$ cat config.mk
export PLATFORM = ihp-sg13g2
export DESIGN_NAME = apb_master
export DESIGN_NICKNAME = d
export VERILOG_FILES = /design/src/rtl/apb_pkg.sv /design/src/rtl/apb_wait_cnt.sv /design/src/rtl/apb_master.sv
export SDC_FILE = /design/constraint.sdc
export NUM_CORES = 1
export LEC_CHECK = 0
export ABC_AREA = 1
export BUFFER_PORTS_ARGS = -buffer_cell sg13g2_buf_2
export CELL_PAD_IN_SITES_DETAIL_PLACEMENT = 0
export CELL_PAD_IN_SITES_GLOBAL_PLACEMENT = 1
export CORE_ASPECT_RATIO = 1.4
export CORE_MARGIN = 24
export CORE_UTILIZATION = 39
export DETAILED_ROUTE_END_ITERATION = 6
export PLACE_DENSITY = 0.89
export SYNTH_ARGS = -nofsm -noshare
export SYNTH_HDL_FRONTEND = slang
export SYNTH_SLANG_ARGS = --single-unit
$ cat constraint.sdc
create_clock -name p_clk -period 0.9 [get_ports p_clk]
set_input_delay 0.09 -clock p_clk [delete_from_list [all_inputs] [get_ports p_clk]]
set_output_delay 0.09 -clock p_clk [all_outputs]
set_load 0.02 [all_outputs]
$ cat src/rtl/apb_pkg.sv
`default_nettype none
// ============================================================================
// Module      : apb_pkg
// Description : Shared definitions for the APB requester and its completers:
//               transfer state encoding, default bus widths and the PWRITE /
//               PSLVERR encodings used on the wire.
// Revision    : 1.0 - initial release
// ============================================================================
package apb_pkg;

  // Default bus widths used when an instance does not override them.
  localparam int C_DEF_ADDR_W = 8;
  localparam int C_DEF_DATA_W = 8;

  // Wire encodings shared with every APB completer on the bus.
  localparam logic C_PWRITE_WRITE = 1'b1;
  localparam logic C_PSLVERR_ERR  = 1'b1;

  // Transfer phase of the requester.
  typedef enum logic [1:0] {
    IDLE   = 2'd0,
    SETUP  = 2'd1,
    ACCESS = 2'd2
  } apb_state_e;

endpackage : apb_pkg
`default_nettype wire

$ cat src/rtl/apb_wait_cnt.sv
`default_nettype none
// ============================================================================
// Module      : apb_wait_cnt
// Description : Counts consecutive ACCESS cycles in which the completer holds
//               p_ready low and flags the cycle in which the TIMEOUT-th such
//               cycle occurs.
// Ports       : p_clk     - clock, rising edge
//               p_reset_n - asynchronous active-low reset
//               clear     - restart the count (a new transfer is starting)
//               enable    - this cycle is an ACCESS cycle with p_ready low
//               expired   - this enabled cycle is the TIMEOUT-th in a row
// Revision    : 1.0 - initial release
// ============================================================================
module apb_wait_cnt #(
  parameter int TIMEOUT = 16
) (
  input  logic p_clk,
  input  logic p_reset_n,
  input  logic clear,
  input  logic enable,
  output logic expired
);

  // The count only ever needs to reach TIMEOUT-1: the TIMEOUT-th wait cycle
  // is recognised combinationally and ends the transfer at that edge.
  localparam int                 C_CNT_W = $clog2(TIMEOUT);
  localparam logic [C_CNT_W-1:0] C_LAST  = C_CNT_W'(TIMEOUT - 1);
  localparam logic [C_CNT_W-1:0] C_ONE   = C_CNT_W'(1);

  logic [C_CNT_W-1:0] r_cnt;

  assign expired = enable && (r_cnt == C_LAST);

  always_ff @(posedge p_clk or negedge p_reset_n) begin
    if (!p_reset_n) begin
      r_cnt <= '0;
    end else if (clear || expired) begin
      r_cnt <= '0;
    end else if (enable) begin
      r_cnt <= r_cnt + C_ONE;
    end
  end

endmodule : apb_wait_cnt
`default_nettype wire

$ cat src/rtl/apb_master.sv
`default_nettype none
// ============================================================================
// Module      : apb_master
// Description : Single-outstanding APB requester. Accepts a command on a
//               valid/ready handshake, runs the SETUP and ACCESS phases, and
//               returns a one-cycle response pulse. A transfer whose
//               completer stalls for TIMEOUT ACCESS cycles is ended with an
//               error response.
// Ports       : p_clk, p_reset_n          - clock / async active-low reset
//               cmd_valid, cmd_ready       - command handshake
//               cmd_write, cmd_addr,
//               cmd_wdata                  - command payload
//               rsp_valid, rsp_rdata,
//               rsp_error                  - completion pulse and result
//               p_sel, p_enable, p_write,
//               p_addr, p_wdata            - APB request signals
//               p_rdata, p_ready, p_slverr - APB completer signals
// Revision    : 1.0 - initial release
// ============================================================================
module apb_master
  import apb_pkg::*;
#(
  parameter int ADDR_W  = C_DEF_ADDR_W,
  parameter int DATA_W  = C_DEF_DATA_W,
  parameter int TIMEOUT = 16
) (
  input  logic              p_clk,
  input  logic              p_reset_n,
  input  logic              cmd_valid,
  output logic              cmd_ready,
  input  logic              cmd_write,
  input  logic [ADDR_W-1:0] cmd_addr,
  input  logic [DATA_W-1:0] cmd_wdata,
  output logic              rsp_valid,
  output logic [DATA_W-1:0] rsp_rdata,
  output logic              rsp_error,
  output logic              p_sel,
  output logic              p_enable,
  output logic              p_write,
  output logic [ADDR_W-1:0] p_addr,
  output logic [DATA_W-1:0] p_wdata,
  input  logic [DATA_W-1:0] p_rdata,
  input  logic              p_ready,
  input  logic              p_slverr
);

  apb_state_e        r_state;
  logic              r_p_sel;
  logic              r_p_enable;
  logic              r_p_write;
  logic [ADDR_W-1:0] r_p_addr;
  logic [DATA_W-1:0] r_p_wdata;
  logic              r_rsp_valid;
  logic [DATA_W-1:0] r_rsp_rdata;
  logic              r_rsp_error;

  logic w_accept;
  logic w_wait;
  logic w_expired;

  // Ready is combinational on p_ready so a completing transfer can hand
  // straight over to the next command. Gating with the reset input keeps it
  // low while reset is held even though the state already reads IDLE.
  assign cmd_ready = p_reset_n &&
                     ((r_state == IDLE) || ((r_state == ACCESS) && p_ready));
  assign w_accept  = cmd_valid && cmd_ready;
  assign w_wait    = (r_state == ACCESS) && !p_ready;

  apb_wait_cnt #(
    .TIMEOUT (TIMEOUT)
  ) u_wait_cnt (
    .p_clk     (p_clk),
    .p_reset_n (p_reset_n),
    .clear     (w_accept),
    .enable    (w_wait),
    .expired   (w_expired)
  );

  always_ff @(posedge p_clk or negedge p_reset_n) begin
    if (!p_reset_n) begin
      r_state     <= IDLE;
      r_p_sel     <= 1'b0;
      r_p_enable  <= 1'b0;
      r_p_write   <= 1'b0;
      r_p_addr    <= '0;
      r_p_wdata   <= '0;
      r_rsp_valid <= 1'b0;
      r_rsp_rdata <= '0;
      r_rsp_error <= 1'b0;
    end else begin
      // Response fields are a single-cycle pulse unless a transfer ends here.
      r_rsp_valid <= 1'b0;
      r_rsp_rdata <= '0;
      r_rsp_error <= 1'b0;

      case (r_state)
        IDLE: begin
          if (w_accept) begin
            r_state    <= SETUP;
            r_p_sel    <= 1'b1;
            r_p_enable <= 1'b0;
            r_p_write  <= cmd_write;
            r_p_addr   <= cmd_addr;
            r_p_wdata  <= cmd_wdata;
          end
        end

        SETUP: begin
          r_state    <= ACCESS;
          r_p_enable <= 1'b1;
        end

        ACCESS: begin
          if (p_ready) begin
            r_rsp_valid <= 1'b1;
            r_rsp_error <= (p_slverr == C_PSLVERR_ERR);
            r_rsp_rdata <= (r_p_write == C_PWRITE_WRITE) ? '0 : p_rdata;
            r_p_enable  <= 1'b0;
            if (w_accept) begin
              // Back-to-back: p_sel stays high straight into the next SETUP.
              r_state   <= SETUP;
              r_p_write <= cmd_write;
              r_p_addr  <= cmd_addr;
              r_p_wdata <= cmd_wdata;
            end else begin
              r_state <= IDLE;
              r_p_sel <= 1'b0;
            end
          end else if (w_expired) begin
            // Completer never answered: give up and report an error.
            r_state     <= IDLE;
            r_p_sel     <= 1'b0;
            r_p_enable  <= 1'b0;
            r_rsp_valid <= 1'b1;
            r_rsp_error <= C_PSLVERR_ERR;
          end
        end

        default: begin
          r_state    <= IDLE;
          r_p_sel    <= 1'b0;
          r_p_enable <= 1'b0;
        end
      endcase
    end
  end

  assign p_sel     = r_p_sel;
  assign p_enable  = r_p_enable;
  assign p_write   = r_p_write;
  assign p_addr    = r_p_addr;
  assign p_wdata   = r_p_wdata;
  assign rsp_valid = r_rsp_valid;
  assign rsp_rdata = r_rsp_rdata;
  assign rsp_error = r_rsp_error;

endmodule : apb_master
`default_nettype wire

======== Word-level counts from Yosys, hierarchy flattened ========
Cells that the tools add are included.
Widths: inputs -> output; s select.
word-level totals
  bits in registers ....................... 35
  input port bits ......................... 30
  output and inout bits ................... 30
  word-level logic and storage cells ...... 65
operators by class
  add/subtract/negate cells ............... 1
  eq/ne operators ......................... 7
  mux-type cells .......................... 32
  bitwise gates (word level) .............. 1
  reductions and logical operators ........ 14
operator list
  cell                 count
  $mux 8               7
  $pmux 8 s2           2
  $mux 1               14
  $mux 4               2
  $mux 2               3
  $pmux 1 s3           2
  $pmux 2 s3           1
  $logic_and 1x1->1    5
  $add 4x1->4 const B  1
  $eq 4x4->1 const B   1
  $reduce_and 2->1     2
  $reduce_and 4->1     1
  $reduce_bool 2->1    2
  $ne 3x2->1 const B   1
  $ne 3x3->1 const B   1
  $eq 2x1->1 const B   1
  $eq 2x2->1 const B   1
  $logic_not 2->1      1
  $logic_or 1x1->1     2
  $ne 2x1->1 const B   1
  $ne 2x2->1 const B   1
  $pmux 1 s2           1
  $logic_not 1->1      1
  $not 1->1            1

======== Longest topological paths before layout ========
Gate-level depths: netlist of the first run.
  word-level depth ........................ 8
  depth in mapped cells ................... 8
  gate-level depth less buffers ........... 8

======== Hierarchy ========
A second synthesis of the first run with hierarchy kept.
second synthesis, totals
  cells, all modules ...................... 106
  area total of the unflattened synthesis .. 2464.0 um2
by module, submodules not included
  module        instances  cells an instance  area an instance (um2)
  apb_master    1          81                 2084.7
  apb_wait_cnt  1          25                 379.2

======== Worst setup path before layout of the first run ========
Ideal clock, no wire load.
  path kind ............................... flip-flop to flip-flop
  start ................................... register r_state[1]
  end ..................................... register r_p_addr[0], in the netlist p_addr[0]
  library setup time ...................... 0.123 ns
  arrival time ............................ 0.741 ns
  data required time ...................... 0.777 ns
  path slack .............................. 0.036 ns
  stages on the path, launching flop included .. 6
  buffers on the path ..................... 2
  period minus slack after synthesis ...... 0.864 ns
  cells stage by stage .................... dfrbpq_1 > a21oi_2 > nand3_1 > buf_4 > buf_16 > mux2_2
on the way
  word-level cells in the longest chain between the ends .. 8
  elaborated cells between the ends (all ways) .. 12
ends and longest elaborated chain
  what                      RTL line                            text
  start: declaration        apb_master.sv:47                    apb_state_e r_state;
  start signal: assignment  apb_master.sv:81                    r_state <= IDLE;
  start signal: assignment  apb_master.sv:99                    r_state <= SETUP;
  start signal: assignment  apb_master.sv:109                   r_state <= ACCESS;
  $eq 2x2->1                apb_master.sv:65, apb_master.sv:96
  $logic_and 1x1->1         apb_master.sv:65                    ((r_state == IDLE) || ((r_state == ACCESS) && p_ready));
  $logic_or 1x1->1          apb_master.sv:65
  $logic_and 1x1->1         apb_master.sv:64                    assign cmd_ready = p_reset_n &&
  $logic_and 1x1->1         apb_master.sv:66                    assign w_accept = cmd_valid && cmd_ready;
  $mux 8 (2 in series)      n/a
  $pmux 8 s2                apb_master.sv:96                    case (r_state)
  end signal: assignment    apb_master.sv:103                   r_p_addr <= cmd_addr;
  end signal: assignment    apb_master.sv:123                   r_p_addr <= cmd_addr;
  end: declaration          apb_master.sv:51                    logic [ADDR_W-1:0] r_p_addr;
Several ways; a longest one is shown, not always the timed one. The select of a mux whose other input is x is not followed.
A chain may end at the register's enable or synchronous reset.

======== Worst setup path after layout of the first run ========
  start ................................... register r_state[1]
  end ..................................... register u_wait_cnt.r_cnt[3]
on the way
  word-level cells in the longest chain between the ends .. 7
  elaborated cells between the ends (all ways) .. 11
ends and longest elaborated chain
  what                                                RTL line                            text
  $eq 2x2->1                                          apb_master.sv:65, apb_master.sv:67
  $logic_and 1x1->1                                   apb_master.sv:65
  $logic_or 1x1->1                                    apb_master.sv:65
  $logic_and 1x1->1                                   apb_master.sv:64
  $logic_and 1x1->1                                   apb_master.sv:66
  $logic_or 1x1->1                                    apb_wait_cnt.sv:37                  end else if (clear || expired) begin
  $mux 4 / $reduce_bool 2->1 (equally long branches)  n/a
  end signal: assignment                              apb_wait_cnt.sv:40                  r_cnt <= r_cnt + C_ONE;
  end: declaration                                    apb_wait_cnt.sv:30                  logic [C_CNT_W-1:0] r_cnt;
Several ways; a longest one is shown, not always the timed one.

==> results of run 1 <==
area by class of cell:
class	instances	area share [%]
Multi-Input combinational cell	62	22.5
Clock inverter	6	0.959
Sequential cell	34	49.0
Clock buffer	9	3.84
Timing Repair Buffer	79	21.5
Inverter	12	2.18
power groups by stage:
stage / Combinational, uW / Sequential (uW) / Clock [uW]
floorplan: 334 / 2650 / 0
CTS: 770 / 2530 / 748
finish: 793 / 2530 / 734
global route: 857 / 2560 / 809
detailed placement: 744 / 2550 / 0
global placement: 728 / 2540 / 0
sequential cells by signal (all words and copies together) (netlist names):
| register | count |
|---|---|
| p_addr | 8 |
| p_sel | 1 |
| p_wdata | 8 |
| rsp_rdata | 8 |
| rsp_valid | 1 |
| u_wait_cnt.r_cnt | 4 |
| rsp_error | 1 |
| r_state | 2 |
| p_write | 1 |
repair_timing:
item                                    CTS  global route
gates resized for setup                   5             9
endpoints found under the setup margin    9            29
pin swaps                                 2             3
setup buffers                             5             4
cell families after synthesis:
group | count (synthesis)
AND/OR/NAND/NOR | 38
flip-flops | 34
AO/OA/AOI/OAI | 7
buffers and inverters | 15
multiplexers | 17
routing by layer:
metal,vias to the layer above,wire length [um]
Metal1,564,-
Metal2,474,3560
Metal3,13,2030
Metal4,0,36
Metal5,-,0
metrics by stage:
step | std cells | TNS, ns
floorplan | 111 | 0
global route | 202 | -0.246
global placement | 179 | 0
detailed placement | 179 | -0.0343
CTS | 199 | 0
finish | 202 | -0.00652
synthesized netlist by cell type:
cell type	instances	share of area (%)
sg13g2_dfrbpq_1	34	65
sg13g2_inv_1	10	2.1
sg13g2_mux2_1	10	7.1
sg13g2_nand2_1	10	2.8
sg13g2_nor2b_1	8	2.8
sg13g2_mux2_2	7	5.5
sg13g2_nor2_1	6	1.7
sg13g2_a22oi_1	3	1.3
sg13g2_nand2b_1	3	1.1
sg13g2_nor2_2	3	1.3
sg13g2_a21oi_1	2	0.71
sg13g2_a21oi_2	2	1.1
sg13g2_nand2_2	2	0.85
sg13g2_nand3_1	2	0.71
sg13g2_nor3_1	2	0.71
sg13g2_buf_16	1	1.8
sg13g2_buf_4	1	0.57
sg13g2_buf_8	1	0.92
sg13g2_inv_2	1	0.28
sg13g2_inv_4	1	0.43
sg13g2_nand2b_2	1	0.57
sg13g2_nor2b_2	1	0.50
worst paths after layout:
| kind | from | endpoint | slack (ns) | cells after the start |
|---|---|---|---|---|
| worst min-delay path | p_rdata[0] | rsp_rdata[0] | 0.02 | 2 |
| worst max-delay path | r_state[1] | u_wait_cnt.r_cnt[3] | -0.007 | 7 |
| max in group asynchronous | p_reset_n | rsp_rdata[2] | 0.39 | 3 |
| min in group asynchronous | p_reset_n | rsp_valid | 0.34 | 3 |
| worst min register to register | p_sel | p_sel | 0.29 | 2 |
| worst max register to register | r_state[1] | u_wait_cnt.r_cnt[3] | -0.007 | 7 |
==> summary by stage, run 1 <==
Status
The flow ran to the end, but the final reports show violations. The checks that failed: setup timing.

Power
The proportion of power drawn by combinational gates is 19.5%. The clock network accounts for 18.1% of the total power. The power spent charging and discharging nets is 855 uW. Net switching is 21.1% of the power.

The sequential cell fraction of total power is 62.4%. The total power consumption of the routed design is 4060 uW. Internal power comes to 3200 uW.

The leakage component of the power is between 0.15 and 0.2 uW. For this design the ratio of total power to cell area is roughly 1200 nW/um^2. The largest vdd supply drop is 6.93 mV.

Yosys
After technology mapping, the gate count stands at 111. The proportion of synthesized chip area in sequential cells is 65.2%. The xor/xnor cell area share of the yosys netlist is 0%. For this run, the number of Yosys warnings is 1. The simple-gate share of the synthesized area is 13.1%. The number of unique standard cell types used by synthesis is 22.

The complex-gate fraction of the synthesized area is 3.12%. The net count after synthesis is 141. The register bit total from synthesis is 34. Measured against the total synthesized area, the mux share comes to 12.6%. After synthesis, the largest family of logic cells by area is simple AND/OR/NAND/NOR gates.

The post-synthesis instance area is 2560 um^2. In this run the mean area of a mapped cell was 23.0 um^2.

Min path
The kind of path behind the tightest hold check is in2reg.

Floorplanning
The floorplan step defined a die boundary enclosing 16,700 um^2. The placeable core region is 6180 um^2. The number of tapcells is 0. After floorplanning, the core was divided into 24 placement rows.

The die span in x is 116 um. Once the floorplan was initialized, standard cells occupied 41.3% of the core. The number of top-level design ports is 60. In this run the vertical extent of the chip is 144 um.

Clock network
The number of buffers inserted by hold repair at cts is 0. The clock sink count is 34. TritonCTS built the clock tree. The number of buffers on the longest clock path is 2.

The cell chosen for the clock root is sg13g2_buf_4. The number of levels in the clock H-tree is 3. The clock latency at the later pin of the worst-skew pair is 0.22 ns.

Clock tree synthesis inserted a total of 9 buffers. Clock-pin slew was measured on the worst setup and hold paths at 0.04 ns.

GRT
The first global-routing pass estimated 8.11 mm of wire. Global routing consumed, on the Metal3 layer, 6.33% of the routing resources. Entering global routing, the biggest net connects 9 pins. The Metal2 usage is between 10% and 20%. Global routing consumed, over all layers together, 4.69% of the routing resources. The number of antenna violations at the first check in global routing is 0. Global routing finished with a remaining overflow of 0. The via count of the first global-routing pass is approximately 1,100. In the global route stage, Metal4 resource usage came out at 0%.

The routing layer with the top usage in global route is Metal2.

STA
The worst-case clock skew is between 0.002 and 0.003 ns. The number of hold violations in the final report is 0. The number of max-fanout violations in the final report is 0. The post-route fraction of the period consumed by the critical path is 101%. The final count of pins violating max slew is 0. The final worst setup slack is -0.00652 ns. For the finished layout, the period the worst path requires is 0.907 ns.

The actual slew at the worst max-slew pin is 0.228 ns. Setup repair after global routing could not meet its margin everywhere. The final setup violation count is 1.

Headroom to the max-slew limit came out at 90.9%. The achievable clock frequency is 1.10 GHz. Across all hold checks on the routed design, the worst slack comes to 0.0246 ns.

Route
The routed layout has 1,051 vias. The via count normalized by instance count is 5.20. The detail route stage leaves a number of antenna-violating nets equal to 0.

After detailed routing, the number of remaining DRC violations is 0. The average wire per standard cell is 27.8 um. The final wirelength is 5.62 mm.

The DRC marker count from the first detailed-route iteration is a little over 40. The number of search-and-repair iterations in the first detailed-routing pass is 4.

Final layout
The area overhead of the layout relative to synthesis is 33.2%. The proportion of layout cells with a drive suffix above 1 is between 50 and 60%. The area of combinational cells with multiple inputs is 767 um^2. Leaving out fill and tap cells, the most frequent cell in the layout is sg13g2_buf_2. The filler cells instantiated in the layout total ~330. The final design utilization is a little under three fifths. The repair_antennas step left the layout with diodes totalling 0. The finished cells cover 3410 um^2.

In the final layout, flip-flops and latches occupy 1670 um^2. Leaving out fill and tap cells, the most frequent cells in the layout are sg13g2_buf_2 (61), sg13g2_dfrbpq_1 (32), sg13g2_inv_1 (15). The count of nets after finishing is 228.

Job
Max-cap violations in this run came to 0.

Place
The placer congestion estimate is 0.519. The placed wire-length estimate is between 4 and 5 mm. The minimum setup slack after placement is -0.0100 ns. The number of buffer cells added on primary ports is 59.

The post-placement cell area is around 3100 um^2.

Worst setup path
STA puts the critical path data required time at 0.99 ns. The buffering stage count on the worst path with inverters included is 2. The type of element capturing the critical path is a flip-flop. Among all stages on the critical path, the largest delay is contributed by sg13g2_dfrbpq_2. In this design, the stage delay of the slowest critical-path cell is roughly 0.20 ns.

The critical path startpoint category is a flip-flop. On the critical path the largest part of the delay comes from simple AND/OR/NAND/NOR gates. The signal arrival time at the worst endpoint is 1.00 ns.

The critical path goes through a21oi_2 -> nand3_1 -> buf_2 -> nand2_2 -> buf_1 -> nand2_1 -> a22oi_1. By startpoint and endpoint, the worst setup path is classified as reg2reg. Along the worst path, the maximum fanout reaches 6.
No activity file was read; power rests on OpenSTA's default activity.
==> run 2, diff against run 1 <==
--- a/config.mk
+++ b/config.mk
@@ -6,10 +6,10 @@
 export NUM_CORES = 1
 export LEC_CHECK = 0
 export ABC_AREA = 1
+export ABC_CLOCK_PERIOD_IN_PS = 900
 export BUFFER_PORTS_ARGS = -buffer_cell sg13g2_buf_2
 export CELL_PAD_IN_SITES_DETAIL_PLACEMENT = 0
 export CELL_PAD_IN_SITES_GLOBAL_PLACEMENT = 1
-export CORE_ASPECT_RATIO = 1.4
 export CORE_MARGIN = 24
 export CORE_UTILIZATION = 39
 export DETAILED_ROUTE_END_ITERATION = 6
==> summary by stage, run 2 (synthesis gave the netlist of run 1 again) <==
Final layout
The post-route netlist has 46.8% of its cells at a drive strength greater than 1. Leaving out fill and tap cells, the most frequent cell in the layout is sg13g2_buf_2. Excluding fillers, the count of instances in the completed layout stands at 205. The area overhead of the layout relative to synthesis is 34.6%. The antenna cell count is 0. The count of nets after finishing is 231.

The library cells used most frequently in the layout, excluding fill and tap cells, are sg13g2_buf_2 (58), sg13g2_dfrbpq_1 (32), sg13g2_inv_1 (15), sg13g2_buf_1 (15), sg13g2_buf_4 (12).

Floorplanning
Pin placement for this block handled 60 I/O pins. The number of tapcells is 0. In this run the core area contains 20 standard-cell rows.

The starting density of the core is about two fifths. Measured along the y axis, the die boundary spans about 130 um. The die is 129 um wide. After floorplanning, the core was sized to cover 6100 um^2.

The die covers between 15,000 and 20,000 um^2.

Clock network
TritonCTS built the clock tree. The number of levels in the clock H-tree is 3. Clock tree synthesis selected as its root buffer the cell sg13g2_buf_4. No sink is reached through more buffers than the 2 on the longest clock path. Buffers inserted during clock tree synthesis total 9. The clock reaches the later pin of the worst-skew pair after 0.22 ns.

Counting every sink on the clock net gives 34. Clock-pin slew was measured on the worst setup and hold paths at 0.04 ns.

STA
In the finished design, the share of the clock period the worst path needs comes to 97.3%. Setup repair after global routing could not meet its margin everywhere. The worst pin sits at a relative slew slack of 91.0%.

The final count of pins violating max slew is 0. The actual slew at the worst max-slew pin is 0.226 ns. The worst-case clock skew is 0.00396 ns. The achievable clock frequency is between 1 and 1.5 GHz. The number of hold violations in the final report is 0. Across all setup checks in the final design, the least slack found is 0.0246 ns. The tightest hold path in the finished design has a slack of 0.0225 ns. The number of max-fanout violations in the final report was 0. The worst path needs 0.875 ns of the cycle, external delays included. The final setup violation count is 0. The summed negative setup slack over all endpoints is 0 ns.

Route
The routed design has 5.74 mm of wire. The DRC marker count from the first detailed-route iteration is 53. The DRC violation count after routing is 0. The number of search-and-repair iterations in the first detailed-routing pass is 4. After detailed routing, the average wire length per cell comes to 28.0 um. The via count normalized by instance count is 5.24. The remaining antenna violation count is 0. Summing over every cut layer, the via total after detailed routing is 1,074.

Place
Once placement completed, the tool counted placed cells totaling 179. The number of buffer cells added on primary ports is 59. The minimum setup slack after placement is 0.0123 ns. The placed wire-length estimate is approximately 4.4 mm. At the end of routability-driven placement, the weighted congestion stood at 0.515.

Worst setup path
In this run the worst path has a maximum fanout of 8. At the worst endpoint, the arrival time is approximately 0.98 ns. The worst setup path is captured at a flip-flop. The category of the most critical setup path is reg2reg. Counting cells, the worst reg-to-reg path comes to 8. The data required time at the worst endpoint is 1.00 ns.

The critical path startpoint category is a flip-flop.

Min path
The worst hold path belongs to the class in2reg. The worst hold path was traced through 2 stages.

Power
The analysis attributes to cell leakage a power of about 0.19 uW. The largest vdd supply drop is between 7 and 8 mV. The design draws roughly 4000 uW. The power per cell area is 1180 nW/um^2.

GRT
The remaining global-route overflow is 0. Entering global routing, the biggest net connects 9 pins. The first global-routing pass estimated a little under 8 mm of wire.

The number of antenna violations at the first check in global routing was 0. The total global-route track usage is 4.61%. The via count of the first global-routing pass is 1,110.

Status
The run finished with clean final reports.

Job
Max-cap violations in this run came to 0.
[run 2: routing by layer]
layer	up-vias	track usage [%]	wire length [um]
Metal5	-	0	0
Metal4	0	0	60
Metal3	15	6.32	2080
Metal2	487	12.9	3610
Metal1	572	-	-
[run 2: layout make-up]
class	count	area, um^2
clock buffers	9	131
clock inverters	6	32.7
fillers	330	2660
inverters	12	74.4
multi-input cells	62	749
flip-flops and latches	34	1670
repair buffers	82	784
[run 2: where the power goes]
group	internal [uW]	switching, uW	total, uW
Combinational	394	390	784
Sequential	2420	107	2530
Clock	386	368	754
Total	3200	865	4070
[run 2: metrics by stage]
stage               cell area, um^2  utilization [%]
global placement               3110             51.0
floorplan                      2560                -
detailed placement             3110             51.0
CTS                            3270             53.7
finish                         3440             56.4
global route                   3440             56.4
[run 2: what timing repair did]
action | 4_1_cts | 5_1_grt
gates resized for setup | 0 | 10
setup buffers | 0 | 6
hold buffers | 0 | 5
pin swaps | 0 | 3
endpoints found under the hold margin | 0 | 5
setup endpoints to repair | 1 | 30
[run 2: final timing paths]
| check | to | slack [ns] | start |
|---|---|---|---|
| setup / recovery | u_wait_cnt.r_cnt[1] | 0.02 | r_state[1] |
| hold / removal | rsp_rdata[2] | 0.02 | p_rdata[2] |
| setup reg to reg | u_wait_cnt.r_cnt[1] | 0.02 | r_state[1] |
| hold reg to reg | p_sel | 0.30 | p_sel |
| max in group asynchronous | rsp_error | 0.35 | p_reset_n |
| min in group asynchronous | rsp_rdata[5] | 0.27 | p_reset_n |
[run 2: worst max-delay path, cell delays in order (launching register included)]
cell	delay (ns)
sg13g2_dfrbpq_2	0.20
sg13g2_a21oi_2	0.06
sg13g2_nand3_1	0.06
sg13g2_buf_4	0.12
sg13g2_nand2_2	0.08
sg13g2_buf_1	0.09
sg13g2_nand2_1	0.03
sg13g2_nand2_1	0.06
sg13g2_nor2_2	0.05
==> run 3, diff against run 2 <==
--- a/config.mk
+++ b/config.mk
@@ -8,7 +8,7 @@
 export ABC_AREA = 1
 export ABC_CLOCK_PERIOD_IN_PS = 900
 export BUFFER_PORTS_ARGS = -buffer_cell sg13g2_buf_2
-export CELL_PAD_IN_SITES_DETAIL_PLACEMENT = 0
+export CELL_PAD_IN_SITES_DETAIL_PLACEMENT = 1
 export CELL_PAD_IN_SITES_GLOBAL_PLACEMENT = 1
 export CORE_MARGIN = 24
 export CORE_UTILIZATION = 39
==> summary by stage, run 3 (synthesis gave the netlist of run 1 again) <==
Final layout
Cells with a size suffix above 1 make up roughly 52% of the layout. From synthesis to final layout, the design area changed by 31.4%. The net count of the finished layout is between 200 and 250. The layout has ~410 filler cells. In the layout the commonest cells are sg13g2_buf_2 (60), sg13g2_dfrbpq_1 (29), sg13g2_inv_1 (15).

With fillers left out, the area of the finished cells amounts to 3360 um^2. The post-route non-filler standard cell count is 199. The library cell used most frequently in the layout, excluding fill and tap cells, is sg13g2_buf_2.

The number of antenna diodes in the final layout is 0.

GRT
Global routing finished with a remaining overflow of 0. The largest net degree at the start of global routing is 9. The number of antenna violations at the first check in global routing is 0. The via count of the first global-routing pass came to around 1,100. The wire length of the first global-routing pass is between 8 and 9 mm. Across every metal layer, demand over resource in global routing totals 5.00%.

Floorplanning
The number of tapcells is 0. The floorplan step set the die width to 129 um. The total area inside the core boundary comes to 6100 um^2. The die span in y is 129 um. During I/O placement, the number of pins put on the boundary was 60. In this run the core area contains 20 standard-cell rows. The initial utilization of the core area, before any placement, comes to 41.9%. The floorplan die area is 16,600 um^2.

Route
After detailed routing, the average wire length per cell comes to 30.6 um. The number of search-and-repair iterations in the first detailed-routing pass is 4. In the routed layout, each cell is associated on average with a via count of 5.20. For this block, the via count after detailed routing is 1,035. The remaining antenna violation count is 0. After the first detailed-routing iteration, the DRC count stood at 26. The final wirelength is 6.10 mm.

For this run, design rule violations remaining after detail routing come to 0.

Worst setup path
The standard cell with the maximum stage delay on the critical path is sg13g2_dfrbpq_2. The worst setup path is launched from a flip-flop. For the worst setup path, the data required time is 1.00 ns. The critical path goes through a21oi_2 -> nand3_1 -> buf_4 -> buf_4 -> mux2_2.

The delay contributed by the slowest stage of the critical path is 0.20 ns. The category of the most critical setup path is reg2reg. The worst setup path is captured at a flip-flop.

For the worst setup path, the data arrival time is 0.96 ns. Along the worst path, the maximum fanout reaches 8. Counting stages on the worst path, the most repeated cell is sg13g2_buf_4.

STA
Counting I/O delays and the setup requirement, the final critical path takes 0.861 ns. The final critical path takes up 95.7% of the cycle. The actual slew at the worst max-slew pin is 0.233 ns. Setup repair after global routing could not meet its margin everywhere. The final setup violation count is 0.

The number of max-fanout violations in the final report was 0. The worst pin sits at a relative slew slack of approximately nine tenths. The number of hold violations in the final report is 0.

Timing would allow up to 1.16 GHz. The final count of pins violating max slew is 0. After layout, the worst setup slack is 0.0390 ns.

For the final database, setup skew stands at roughly 0.0056 ns.

Power
The power per cell area is 1210 nW/um^2. The largest vdd supply drop is 6.00 mV. In this run the static leakage power is ~0.17 uW.

Job
The number of max-cap violations is 0.

Clock network
In this run the number of H-tree levels came out at 3. In this run the deepest clock path goes through 2 buffers. The number of buffers inserted by hold repair at cts is 0. The clock latency at the later pin of the worst-skew pair is 0.22 ns. In this run, CTS created clock tree buffers numbering 9. TritonCTS built the clock tree. Clock-pin slew was measured on the worst setup and hold paths at about 0.04 ns. Counting every sink on the clock net gives 34. The cell chosen for the clock root is sg13g2_buf_4.

Place
Routability-driven placement finished with a final weighted congestion of 0.515. The number of buffer cells added on primary ports is between 50 and 60. The number of instances in the placed design is 179. After detailed placement, the total cell area comes to a little over 3000 um^2. Before CTS, the worst setup slack after placement is -0.00331 ns. After legalization and detailed placement, the total HPWL measured 4.92 mm.

Status
The run finished with clean final reports.

Min path
The path class of the tightest hold or removal check is in2reg.
-- run 3: cell types whose count changed in the layout (fill, tap and decap cells not counted), sizes merged --
cell	delta
buf	-1
dlygate4sd3	-5
-- run 3: cell type report --
cell class / count / area, um^2 / area share (%)
clock buffer: 9 / 131 / 3.89
clock inverter: 6 / 32.7 / 0.972
inverter: 12 / 74.4 / 2.21
multi-input combinational: 62 / 773 / 23.0
sequential: 34 / 1670 / 49.8
timing repair buffer: 76 / 675 / 20.1
-- run 3: timing repair --
action	in CTS	in global routing
gates resized for setup	2	13
endpoints found under the hold margin	0	0
pin swaps	0	2
setup buffers	0	5
endpoints found under the setup margin	4	25
-- run 3: through the flow --
step | hold WS, ns | TNS [ns] | utilization [%] | power (uW)
2_1_floorplan | 0.170 | 0 | - | 2980
3_5_place_dp | 0.246 | -0.00331 | 51.0 | 3310
6_report | 0.0243 | 0 | 55.1 | 4080
4_1_cts | 0.0162 | -0.00663 | 53.8 | 4070
5_1_grt | 0.000972 | -0.282 | 55.1 | 4270
3_3_place_gp | 0.244 | 0 | 51.0 | 3260
-- run 3: worst paths after layout --
path	start	end	slack, ns	cells past startpoint
max	r_state[0]	p_addr[1]	0.04	5
min	p_rdata[4]	rsp_rdata[4]	0.02	2
max reg2reg	r_state[0]	p_addr[1]	0.04	5
min reg2reg	p_sel	p_sel	0.31	2
max in group asynchronous	p_reset_n	rsp_error	0.32	3
min in group asynchronous	p_reset_n	rsp_rdata[5]	0.28	2
-- run 3: critical path, delay by kind of cell (launching register included) --
kind	cells	cell delay, ns
mux	1	0.15
compound gates	1	0.07
simple gates	1	0.10
flops	1	0.20
buf+inv	2	0.23
-- run 3: where the power goes --
| part | internal, uW | switching (uW) |
|---|---|---|
| sequential | 2440 | 109 |
| clock | 386 | 357 |
| combinational | 379 | 408 |
-- run 3: per-layer routing --
metal   vias up  track usage [%]  wire length [um]
Metal2      458             14.5              3930
Metal4        0                0                88
Metal3       17             6.48              2070
Metal5        -                0                 0
Metal1      560                -                 -
